### config.mk
export PLATFORM = asap7
export DESIGN_NAME = bam_mul_seq
export DESIGN_NICKNAME = d
export VERILOG_FILES = /design/src/rtl/bam_pkg.sv /design/src/rtl/bam_row_gen.sv /design/src/rtl/bam_mul_seq.sv
export SDC_FILE = /design/constraint.sdc
export NUM_CORES = 1
export LEC_CHECK = 0
export BUFFER_PORTS_ARGS = -buffer_cell BUFx2_ASAP7_75t_R
export CORE_ASPECT_RATIO = 1.1
export CORE_MARGIN = 1
export CORE_UTILIZATION = 50
export CORNER = TC
export DETAILED_ROUTE_END_ITERATION = 12
export PLACE_DENSITY = 0.7
export RECOVER_POWER = 50
export SKIP_LAST_GASP = 1
export SLEW_MARGIN = 20
export SYNTH_ARGS = -nofsm -noshare
export SYNTH_HDL_FRONTEND = slang
export SYNTH_HIERARCHICAL = 1
export SYNTH_MINIMUM_KEEP_SIZE = 0
export SYNTH_SLANG_ARGS = --single-unit
### constraint.sdc
# times in ps, capacitances in fF
create_clock -name clk -period 904 [get_ports clk]
set_input_delay 271.2 -clock clk [delete_from_list [all_inputs] [get_ports clk]]
set_output_delay 271.2 -clock clk [all_outputs]
set_load 3 [all_outputs]
### src/rtl/bam_pkg.sv
// Shared types and width helpers for the broken-array multiplier family.
package bam_pkg;

    typedef enum logic [1:0] {
        IDLE = 2'd0,
        CALC = 2'd1,
        DONE = 2'd2
    } bam_state_e;

    // h_cut must encode 0..n so that "all rows cut" is representable.
    function automatic int unsigned hcut_width(input int unsigned n);
        return $clog2(n + 1);
    endfunction

    function automatic int unsigned vcut_width(input int unsigned n);
        return $clog2(2 * n);
    endfunction

endpackage

### src/rtl/bam_row_gen.sv
// Combinational partial-product row: bits with i+j < v_cut removed, shifted into place.
module bam_row_gen #(
    parameter int unsigned N  = 8,
    parameter int unsigned HW = 4,
    parameter int unsigned VW = 4
) (
    input  logic [N-1:0]   a,
    input  logic           b_bit,
    input  logic [HW-1:0]  j,
    input  logic [VW-1:0]  v_cut,
    output logic [2*N-1:0] row
);

    logic [N-1:0] mask;

    for (genvar i = 0; i < N; i++) begin : g_mask
        assign mask[i] = (32'(i) + 32'(j)) >= 32'(v_cut);
    end

    assign row = b_bit ? ({{N{1'b0}}, a & mask} << j) : '0;

endmodule

### src/rtl/bam_mul_seq.sv
// Sequential broken-array multiplier: one partial-product row per cycle, cuts sampled per bundle.
module bam_mul_seq
    import bam_pkg::*;
#(
    parameter int unsigned N  = 8,
    parameter int unsigned HW = hcut_width(N),
    parameter int unsigned VW = vcut_width(N)
) (
    input  logic           clk,
    input  logic           rst_n,
    input  logic           in_valid,
    output logic           in_ready,
    input  logic [N-1:0]   a,
    input  logic [N-1:0]   b,
    input  logic [HW-1:0]  h_cut,
    input  logic [VW-1:0]  v_cut,
    output logic           out_valid,
    input  logic           out_ready,
    output logic [2*N-1:0] p,
    output logic           busy
);

    localparam logic [HW-1:0] LastRow = HW'(N - 1);

    bam_state_e     state_q, state_d;
    logic [N-1:0]   a_q, a_d;
    logic [N-1:0]   b_q, b_d;
    logic [VW-1:0]  v_q, v_d;
    logic [HW-1:0]  j_q, j_d;
    logic [2*N-1:0] acc_q, acc_d;
    logic [2*N-1:0] p_q, p_d;

    logic [N-1:0]   b_sh;
    logic [2*N-1:0] row;
    logic           accept;

    assign b_sh = b_q >> j_q;

    bam_row_gen #(
        .N  (N),
        .HW (HW),
        .VW (VW)
    ) u_row_gen (
        .a     (a_q),
        .b_bit (b_sh[0]),
        .j     (j_q),
        .v_cut (v_q),
        .row   (row)
    );

    // in_ready is held low during reset so no bundle is taken while state is unknown.
    assign in_ready  = rst_n && (state_q == IDLE);
    assign accept    = in_valid && in_ready;
    assign out_valid = (state_q == DONE);
    assign busy      = (state_q != IDLE);
    assign p         = p_q;

    always_comb begin
        state_d = state_q;
        a_d     = a_q;
        b_d     = b_q;
        v_d     = v_q;
        j_d     = j_q;
        acc_d   = acc_q;
        p_d     = p_q;
        unique case (state_q)
            IDLE: begin
                if (accept) begin
                    a_d   = a;
                    b_d   = b;
                    v_d   = v_cut;
                    j_d   = h_cut;
                    acc_d = '0;
                    if (32'(h_cut) >= N) begin
                        state_d = DONE;
                        p_d     = '0;
                    end else begin
                        state_d = CALC;
                    end
                end
            end
            CALC: begin
                acc_d = acc_q + row;
                j_d   = j_q + 1'b1;
                if (j_q == LastRow) begin
                    state_d = DONE;
                    p_d     = acc_q + row;
                end
            end
            DONE: begin
                if (out_ready) begin
                    state_d = IDLE;
                end
            end
            default: begin
                state_d = IDLE;
            end
        endcase
    end

    always_ff @(posedge clk) begin
        if (!rst_n) begin
            state_q <= IDLE;
            a_q     <= '0;
            b_q     <= '0;
            v_q     <= '0;
            j_q     <= '0;
            acc_q   <= '0;
            p_q     <= '0;
        end else begin
            state_q <= state_d;
            a_q     <= a_d;
            b_q     <= b_d;
            v_q     <= v_d;
            j_q     <= j_d;
            acc_q   <= acc_d;
            p_q     <= p_d;
        end
    end

    // Product must hold steady while the consumer stalls.
    a_hold_stable : assert property (@(posedge clk) disable iff (!rst_n)
        (out_valid && !out_ready) |=> (out_valid && $stable(p)));

endmodule

### asap7_excerpts/config.mk
# Excerpt of asap7/config.mk
# A value set with ?= is a default, which the design's own settings replace.
export DONT_USE_CELLS          = *x1p*_ASAP7* *xp*_ASAP7*
export DONT_USE_CELLS          += SDF* ICG*
export IO_PLACER_H             ?= M4
export IO_PLACER_V             ?= M5
export PLACE_DENSITY ?= 0.60
export MIN_ROUTING_LAYER       ?= M2
export MIN_CLK_ROUTING_LAYER   ?= M4
export MAX_ROUTING_LAYER       ?= M7
### asap7_excerpts/tech.lef
# Excerpt of asap7/lef/asap7_tech_1x_201209.lef
LAYER M1
  TYPE ROUTING ;
  DIRECTION VERTICAL ;
  PITCH 0.036 ;
  WIDTH 0.018 ;
END M1
LAYER M2
  TYPE ROUTING ;
  DIRECTION HORIZONTAL ;
  WIDTH 0.018 ;
  PITCH 0.045 0.036 ;
END M2
LAYER M3
  TYPE ROUTING ;
  DIRECTION VERTICAL ;
  PITCH 0.036 ;
  WIDTH 0.018 ;
END M3
LAYER M4
  TYPE ROUTING ;
  DIRECTION HORIZONTAL ;
  PITCH 0.048 ;
  WIDTH 0.024 ;
END M4
LAYER M5
  TYPE ROUTING ;
  DIRECTION VERTICAL ;
  PITCH 0.048 ;
  WIDTH 0.024 ;
END M5
LAYER M6
  TYPE ROUTING ;
  DIRECTION HORIZONTAL ;
  PITCH 0.064 ;
  WIDTH 0.032 ;
END M6
LAYER M7
  TYPE ROUTING ;
  DIRECTION VERTICAL ;
  PITCH 0.064 ;
  WIDTH 0.032 ;
  TYPE ROUTING ;
  DIRECTION VERTICAL ;
END M7
# Excerpt of asap7/lef/asap7sc7p5t_28_R_1x_220121a.lef
SITE asap7sc7p5t
  CLASS CORE ;
  SIZE 0.054 BY 0.270 ;
END asap7sc7p5t
### asap7_excerpts/setRC.tcl
# Excerpt of asap7/setRC.tcl
# Resistance in kohm and capacitance in fF, per um of wire. Final timing uses extracted values instead.
set_layer_rc -layer M2 -resistance 4.62311E-02 -capacitance 1.84542E-01
set_layer_rc -layer M3 -resistance 3.63251E-02 -capacitance 1.53955E-01
set_layer_rc -layer M4 -resistance 2.03083E-02 -capacitance 1.89434E-01
set_layer_rc -layer M5 -resistance 1.93005E-02 -capacitance 1.71593E-01
set_layer_rc -layer M6 -resistance 1.18619E-02 -capacitance 1.76146E-01
set_layer_rc -layer M7 -resistance 1.25311E-02 -capacitance 1.47030E-01
set_wire_rc -signal -resistance 3.23151E-02 -capacitance 1.73323E-01
set_wire_rc -clock -resistance 5.13971E-02 -capacitance 1.44549E-01
### asap7_excerpts/cells.lib
/* Excerpt of the cell library that the flow read, with its values unchanged. Cells: for some kinds
   of gate, the type with the most instances after synthesis of run 1. Some cells of the worst setup
   path after synthesis of run 1 are included. Delay tables are given for some arcs of that path,
   cut to the rows and columns near its slews and loads. Further tables are examples, with their
   first few index points only. Units and nominal conditions, the same in each file, are given once.
   Everything else is left out. */
/* asap7/lib/NLDM/asap7sc7p5t_AO_RVT_TT_nldm_211120.lib.gz */
library (asap7sc7p5t_AO_RVT_TT_nldm_211120) {
  delay_model : table_lookup;
  capacitive_load_unit (1,ff);
  leakage_power_unit : "1pW";
  time_unit : "1ps";
  voltage_unit : "1V";
  input_threshold_pct_fall : 50;
  input_threshold_pct_rise : 50;
  nom_temperature : 25;
  nom_voltage : 0.7;
  output_threshold_pct_fall : 50;
  output_threshold_pct_rise : 50;
  slew_lower_threshold_pct_fall : 10;
  slew_lower_threshold_pct_rise : 10;
  slew_upper_threshold_pct_fall : 90;
  slew_upper_threshold_pct_rise : 90;
  operating_conditions (PVT_0P7V_25C) {
    process : 1;
    temperature : 25;
    voltage : 0.7;
  }
  cell (AO21x1_ASAP7_75t_R) {
    area : 0.08748;
    leakage_power () {
      value : 121.333;
    }
    pin (Y) {
      direction : output;
      function : "(A1 * A2) + (B)";
    }
    pin (A1) {
      direction : input;
      capacitance : 0.556025;
    }
    pin (A2) {
      direction : input;
      capacitance : 0.57002;
    }
    pin (B) {
      direction : input;
      capacitance : 0.570737;
    }
  }
}
/* asap7/lib/NLDM/asap7sc7p5t_INVBUF_RVT_TT_nldm_220122.lib.gz */
library (asap7sc7p5t_INVBUF_RVT_TT_nldm_211120) {
  lu_table_template (delay_template_7x7_x1) {
    variable_1 : input_net_transition;
    variable_2 : total_output_net_capacitance;
  }
  cell (BUFx2_ASAP7_75t_R) {
    area : 0.0729;
    pin (Y) {
      direction : output;
      function : "A";
      timing () {
        related_pin : "A";
        timing_sense : positive_unate;
        timing_type : combinational;
        cell_rise (delay_template_7x7_x1) {
          index_1 ("5, 10, 20, 40");
          index_2 ("2.88, 5.76");
          values ( \
            "20.4947, 26.5415", \
            "22.2233, 28.3809", \
            "25.515, 31.5351", \
            "31.04, 37.1229" \
          );
        }
      }
    }
    pin (A) {
      direction : input;
      capacitance : 0.534279;
    }
  }
  cell (INVx1_ASAP7_75t_R) {
    area : 0.04374;
    leakage_power () {
      value : 51.1588;
    }
    pin (Y) {
      direction : output;
      function : "!A";
    }
    pin (A) {
      direction : input;
      capacitance : 0.619928;
    }
  }
}
/* asap7/lib/NLDM/asap7sc7p5t_SEQ_RVT_TT_nldm_220123.lib */
library (asap7sc7p5t_SEQ_RVT_TT_nldm_220123) {
  power_lut_template (passive_power_template_7x1) {
    variable_1 : input_transition_time;
  }
  cell (DFFHQNx1_ASAP7_75t_R) {
    area : 0.2916;
    leakage_power () {
      value : 229.737;
    }
    pin (QN) {
      direction : output;
      function : "IQN";
    }
    pin (CLK) {
      direction : input;
      capacitance : 0.474736;
      internal_power () {
        when : "(!D * !QN)";
        fall_power (passive_power_template_7x1) {
          index_1 ("5, 10, 20");
          values ( \
            "0.573837, 0.570405, 0.564506" \
          );
        }
      }
    }
    pin (D) {
      direction : input;
      capacitance : 0.558822;
    }
    ff (IQN,IQNN) {
      clocked_on : "CLK";
      next_state : "!D";
    }
  }
}
/* asap7/lib/NLDM/asap7sc7p5t_SIMPLE_RVT_TT_nldm_211120.lib.gz */
library (asap7sc7p5t_SIMPLE_RVT_TT_nldm_211120) {
  lu_table_template (delay_template_7x7_x1) {
    variable_1 : input_net_transition;
    variable_2 : total_output_net_capacitance;
  }
  power_lut_template (power_template_7x7_x1) {
    variable_1 : input_transition_time;
    variable_2 : total_output_net_capacitance;
  }
  cell (AND3x1_ASAP7_75t_R) {
    area : 0.08748;
    leakage_power () {
      value : 100.76;
    }
    pin (Y) {
      direction : output;
      function : "(A * B * C)";
      timing () {
        related_pin : "C";
        timing_sense : positive_unate;
        timing_type : combinational;
        cell_rise (delay_template_7x7_x1) {
          index_1 ("20, 40");
          index_2 ("0.72, 1.44, 2.88");
          values ( \
            "26.0358, 29.7683, 36.2138", \
            "28.9377, 32.7618, 39.3041" \
          );
        }
      }
      internal_power () {
        related_pin : "C";
        rise_power (power_template_7x7_x1) {
          index_1 ("5, 10");
          index_2 ("0.72, 1.44, 2.88");
          values ( \
            "0.0961498, 0.100344, 0.104852", \
            "0.092988, 0.09699, 0.101525" \
          );
        }
      }
    }
    pin (A) {
      direction : input;
      capacitance : 0.589755;
    }
    pin (B) {
      direction : input;
      capacitance : 0.553015;
    }
    pin (C) {
      direction : input;
      capacitance : 0.55229;
    }
  }
}
; Cells and area after synthesis of run 1, for the excerpt's cell types
[synth_cell_usage]
columns = cell, count, total_area_um2
row1 = INVx1, 66, 2.887
row2 = AND3x1, 61, 5.336
row3 = DFFHQNx1, 58, 16.913
row4 = AO21x1, 54, 4.724
row5 = BUFx2, 24, 1.750
row6 = types not in the excerpt (40), 327, 37.062
row7 = total, 590, 68.672

; Worst setup path after synthesis of run 1, arc by arc
; Ideal clock, no wire load.
[synth_launch]
path_type = in2out
input_arrival_ps = 271.2
[synth_path_arcs]
columns = cell, pins, edge_in_out, input_slew_ps, fanout, output_load_fF, arc_delay_ps
row1 = BUFx2, A -> Y, rise -> rise, 0.0, 9, 4.94, 23.0
row2 = AND3x1, C -> Y, rise -> rise, 25.4, 1, 0.53, 25.9
row3 = BUFx2, A -> Y, rise -> rise, 12.0, 3, 4.51, 26.4
[synth_capture]
arrival_time_ps = 346.4
required_time_ps = 632.8
slack_ps = 286.4

==> results of run 1 <==
==> flip-flops by register name, summed over array words and instances, names as in the netlist <==
signal and cells:
acc_q 16, p 16, b_q 8, a_q 8, state_q 2, v_q 4
j_q 4
==> kinds of logic (layout without fill, tap and decap cells) <==
kind of cell / count (synthesis) / in the layout / share of synthesized area [%]
AO/OA/AOI/OAI: 188 / 188 / 31.6
flip-flops: 58 / 58 / 24.6
adder cells (fa/ha/maj): 5 / 5 / 1.06
buffers and inverters: 107 / 136 / 9.15
XOR/XNOR: 30 / 30 / 7.07
AND/OR/NAND/NOR: 202 / 202 / 26.5
==> power groups by stage <==
stage / clock network [mW] / registers, mW / logic (mW)
finish: 0.0799 / 0.0875 / 0.0840
global route: 0.0829 / 0.0879 / 0.0874
CTS: 0.0803 / 0.0876 / 0.0835
detailed placement: 0 / 0.0907 / 0.0832
global placement: 0 / 0.0907 / 0.0828
floorplan: 0 / 0.0894 / 0.0770
==> final cells by class <==
type	count	share of cell area [%]
Multi-Input combinational cell	425	61.3
Sequential cell	58	22.8
Timing Repair Buffer	47	4.62
Inverter	73	4.54
Tap cell	90	3.54
Clock buffer	13	2.79
Clock inverter	3	0.374
==> per-stage QoR <==
step	instance area [sq um]	hold slack, ps
floorplan	68.7	70.1
global placement	71.8	67.8
detailed placement	71.8	67.1
CTS	74.2	67.2
global route	74.2	70.1
finish	74.2	66.6
==> synth_stat cells, types with 4 or more instances <==
cell type,number
BUFx3,4
AO21x1,54
AO32x1,18
BUFx2,24
AO22x1,15
OA21x2,23
OAI21x1,7
BUFx6f,4
OR3x1,15
AOI21x1,7
INVx1,66
AND2x2,60
DFFHQNx1,58
AO221x1,15
OAI22x1,4
XNOR2x2,18
NAND2x1,21
XOR2x2,9
OA211x2,30
MAJx2,4
AND4x1,5
INVx2,4
OR2x2,11
NOR2x1,19
AND3x1,61
==> layout by cell type, fill, tap and decap left out, types with 18 or more instances in the layout <==
cell and n:
OA21x2 23, NAND2x1 21, NOR2x1 19, AO21x1 54, XNOR2x2 18, AO32x1 18
BUFx2 48, AND2x2 60, DFFHQNx1 58, OA211x2 30, AND3x1 61, INVx1 66
==> worst max-delay path by stage <==
stage | from | to | depth (start not counted)
after floorplan | rst_n | in_ready | 3
after global placement | j_q[1] | p[10] | 15
after detailed placement | j_q[1] | acc_q[10] | 15
after CTS | j_q[1] | acc_q[10] | 15
after global routing | j_q[0] | acc_q[10] | 16
final | j_q[0] | p[15] | 15
==> metal layers <==
metal / share of wire [%] / up-vias / wire (um)
M1: - / 2135 / -
M2: 36 / 2997 / 536
M3: 55 / 277 / 822
M4: 7.2 / 36 / 109
M5: 2.5 / 0 / 38
M6: 0 / 0 / 0
M7: 0 / - / 0
==> worst register-to-register path, delay by kind of cell (launching register included) <==
kind,cells,stage delay [ps]
xor gates and xnor gates,1,39
AOI/OAI and AO/OA,8,280
and+or+nand+nor,4,120
DFF,1,88
buffers and inverters,2,151
==> impl_metrics.tcl, run 1 <==
set metrics [dict create \
    ff2ff_setup_slack_ps 221 \
    use_m3_pct 21.5 \
    boundaryPins 47 \
    cts_buffers 9 \
    report.final.slew_viol_count 0 \
    grt_pass1_vias 4984 \
    critPathKind "flop to flop" \
    insertedDiodeCount 0 \
    grt_max_degree 63 \
    yosys.area.top_type "DFFHQNx1" \
    p_leak_nw 73.1 \
    clockBufferDepth 2 \
    seqCellArea_sq_um 16.9 \
    rsz0062_at_grt "false" \
    slowest_stage "INVx1" \
    yosysTopAreaCellShare_pct 24.6 \
    core_area_sq_um 135 \
    remaining_drc_errors 0 \
    worstSkewPairLatency_ps 64 \
    p_switching_uw 84.4 \
    outcome "finished, final reports clean" \
    holdBufCountCts 0 \
    cp_num_buf_inv 2 \
    vias_per_cell 7.68 \
    r2r_cells 15 \
    fin_util_pct 54.9 \
    worst-endpoint-arrival_ps 743 \
    htree_levels 3 \
    r2r-start "j_q[0]" \
    seq_power_share_pct 34.8 \
    cts_setup_buffers 0 \
    synthCells 590 \
    finalNonFillerCells 709 \
    yosysUniqueCellTypes 45 \
    swShare_pct 33.6 \
    setup_ws_ps 221 \
    cp-end-kind "flop" \
    grtUsageTotal_pct 9.66 \
    clock-root-buffer "BUFx4" \
    dieArea_sq_um 188 \
    clk_pin_slew_worst_paths_ps 23 \
    total_power_uw 251 \
    finalNetCount 643 \
    drive_above_1_share_pct 38.9 \
    antenna_left 0 \
    relSlewSlack_pct 23.2 \
    start_kind "flop" \
    hold_violations 0 \
    ys_async_sr_fraction_pct 0 \
    hold_depth 2 \
    cts_resized 0 \
    dr.first_iter.drc_count 156 \
    avgRoutedWirePerCell_um 2.13 \
    fin_skew_ps 4.56 \
    drv_cap 0 \
    grt-ovfl-total 0 \
    fillers 742 \
    fin_crit_sh_pct 75.5 \
    powerDensity_nw_per_um2 3390 \
    synth_warnings 33 \
    cts_tree "done" \
    required_ps 965 \
    synth-seq-cells 58 \
    fp.dieW_um 13.2 \
    num_rows 45 \
    max_stage_delay_ps 92 \
    peakVddDrop_v 0.00105 \
    hold_path.class "flop to flop" \
    max_freq_mhz 1470 \
    synth_fp_nets 619 \
    dr.pass1.iters 4 \
    hpwl_mm 1.12 \
    top_usage_layer "M3" \
    grt_use_m4_pct 2.50 \
    synth.cell_area_sq_um 68.7 \
    crit_chain "INVx1, INVx2, OA211x2, OAI22x1, OA22x2, AO32x1, AO221x1, AO32x1, XNOR2x2, AND2x2, AND3x1, OAI21x1, OA211x2, AND4x1, OR3x2" \
    grtUsagem2_pct 19.5 \
    drt_wl_total_mm 1.51 \
    post-place-ws_ps 229 \
    p_comb_share_pct 33.4 \
    ys.flop_type "DFFHQNx1" \
    syn2layout_area_growth_pct 7.98 \
    r2r-end "p[15]" \
    io_buffer_count 46 \
    grt_pass1_wl_mm 2.38 \
    vias 5445 \
    internal_power_uw 167 \
    synthTopCellsByArea "DFFHQNx1, AND3x1, AND2x2" \
    cts_sinks 58 \
    finalSetupViolCount 0 \
    gp_congestion 0.562 \
    dieHeight_um 14.3 \
    worst_pin_slew_ps 246 \
    synth_area_per_cell_sq_um 0.116 \
    period_needed_ps 683 \
    start_util_pct 50.8 \
    multi_input_comb_area_sq_um 45.5 \
    tns_ps 0 \
    crit_path_max_fanout 19 \
    cp_top_family "compound AO/OA/AOI/OAI gates" \
    min_to "p[10]" \
    dp_cells 693 \
    min_from "p[10]" \
    p_clk_share_pct 31.8 \
    ys_seq_area_share_pct 24.6 \
]
(Power assumes the default switching activity.)
==> inputs of run 2 (changes only) <==
==> constraint.sdc (replaced) <==
# times in ps, capacitances in fF
create_clock -name clk -period 660 [get_ports clk]
set_input_delay 198 -clock clk [delete_from_list [all_inputs] [get_ports clk]]
set_output_delay 198 -clock clk [all_outputs]
set_load 3 [all_outputs]
==> run 2 against run 1 <==
Critical path depth stayed put. Global-route usage rose by 0.10 points. Final cell count up 0.85%. Design area grew 0.31%. Total power up 33%. Critical path type unchanged. Largest cell class unchanged. Largest power group unchanged.
==> impl_metrics.tcl, run 2 (same netlist as run 1, synthesis figures left out) <==
set metrics [dict create \
    required_ps 712 \
    fp.dieW_um 13.2 \
    cts_sinks 58 \
    boundaryPins 47 \
    gp_congestion 0.578 \
    vias_per_cell 7.72 \
    finalSetupViolCount 0 \
    grt_pass1_wl_mm 2.37 \
    cts_tree "done" \
    worst_pin_slew_ps 167 \
    cp-end-kind "flop" \
    p_clk_share_pct 29.0 \
    crit_path_frequent_cell "AND3x1" \
    final_common_cell "INVx1" \
    internal_power_uw 220 \
    hold_path.class "flop to flop" \
    remaining_drc_errors 0 \
    num_rows 45 \
    cts_resized 0 \
    seq_power_share_pct 35.8 \
    holdBufCountCts 0 \
    peakVddDrop_v 0.00135 \
    max_freq_mhz 1670 \
    p_leak_nw 73.4 \
    drive_above_1_share_pct 39.5 \
    report.final.slew_viol_count 0 \
    p_comb_share_pct 35.2 \
    fin_crit_sh_pct 90.6 \
    core_area_sq_um 135 \
    grt_max_degree 62 \
    critPathKind "flop to flop" \
    finalNetCount 649 \
    setup_ws_ps 62.1 \
    avgRoutedWirePerCell_um 2.12 \
    drv_cap 0 \
    clockBufferDepth 2 \
    hpwl_mm 1.15 \
    dr.pass1.iters 4 \
    crit_path_max_fanout 16 \
    hold_violations 0 \
    powerDensity_nw_per_um2 4480 \
    p_switching_uw 113 \
    cts_setup_buffers 0 \
    cp_num_buf_inv 2 \
    vias 5519 \
    start_util_pct 50.8 \
    tns_ps 0 \
    drt_wl_total_mm 1.52 \
    r2r-start "j_q[0]" \
    worst-endpoint-arrival_ps 650 \
    dr.first_iter.drc_count 204 \
    insertedDiodeCount 0 \
    crit_chain "INVx1, INVx2, AND3x1, AOI221x1, OA21x2, AND3x1, OR3x1, AO22x1, XNOR2x1, AND2x2, AO32x1, AOI21x1, OA211x2, AND4x1, OR3x2" \
    io_buffer_count 46 \
    worstSkewPairLatency_ps 64 \
    rsz0062_at_grt "false" \
    dieHeight_um 14.3 \
    fin_skew_ps 4.22 \
    period_needed_ps 598 \
    min_from "p[10]" \
    fin_util_pct 55.0 \
    post-place-ws_ps 73.8 \
    grt_pass1_vias 5000 \
    clock-root-buffer "BUFx4" \
    relSlewSlack_pct 47.9 \
    cts_buffers 9 \
    ff2ff_setup_slack_ps 62 \
    start_kind "flop" \
    htree_levels 3 \
    syn2layout_area_growth_pct 8.32 \
    dieArea_sq_um 188 \
    slowest_stage "DFFHQNx1" \
    max_stage_delay_ps 57 \
    layout_common_cells "INVx1, AND3x1, AND2x2, DFFHQNx1, AO21x1" \
    grt-ovfl-total 0 \
    outcome "finished, final reports clean" \
    grtUsageTotal_pct 9.76 \
    cp_top_family "compound AO/OA/AOI/OAI gates" \
    clk_pin_slew_worst_paths_ps 23 \
    antenna_left 0 \
    total_power_uw 333 \
    swShare_pct 33.9 \
    crit_path_start "j_q[0]" \
]
==> run 2: cell types whose count changed in the layout (fill, tap and decap cells not counted), sizes merged <==
cell  delta
BUF      +7
INV      -1
==> run 2: per-layer routing <==
metal	track usage [%]	wire (um)	part of all wire, %	vias to the layer above
M5	2.12	26	1.7	0
M4	2.86	138	9.1	34
M7	0	0	0	-
M3	22.1	819	54	343
M6	0	0	0	0
M2	19.7	532	35	2996
M1	-	-	-	2146
==> run 2: worst paths after layout <==
check,endpoint,cells past startpoint
setup / recovery,p[15],15
hold / removal,p[10],2
setup reg to reg,p[15],15
hold reg to reg,p[10],2
==> run 2: power groups by stage <==
stage               Clock [mW]  Combinational [mW]  Sequential, mW
floorplan                    0               0.105           0.122
global placement             0               0.116           0.123
detailed placement           0               0.116           0.124
CTS                     0.0973               0.117           0.119
global route             0.101               0.122           0.120
finish                  0.0967               0.118           0.119
==> run 2: metrics by stage <==
step	cell area, sq um	cells	hold WS (ps)
2_1_floorplan	68.7	590	70.1
4_1_cts	74.4	715	69.1
3_5_place_dp	72.3	699	68.8
6_report	74.4	715	68.6
5_1_grt	74.4	715	70.8
3_3_place_gp	72.3	699	67.0
==> run 2: tightest hold or removal path, delay by kind of cell (launching register included) <==
family          cells  cell delay (ps)
compound gates      1               23
flops               1               50
buf+inv             1               10
==> run 2: layout make-up <==
cell class	count	area (sq um)
tap	90	2.62
clock buffer	14	1.91
multi-input combinational	425	45.5
timing repair buffer	53	3.95
sequential	58	16.9
clock inverter	2	0.146
inverter	73	3.37
fill	711	60.8
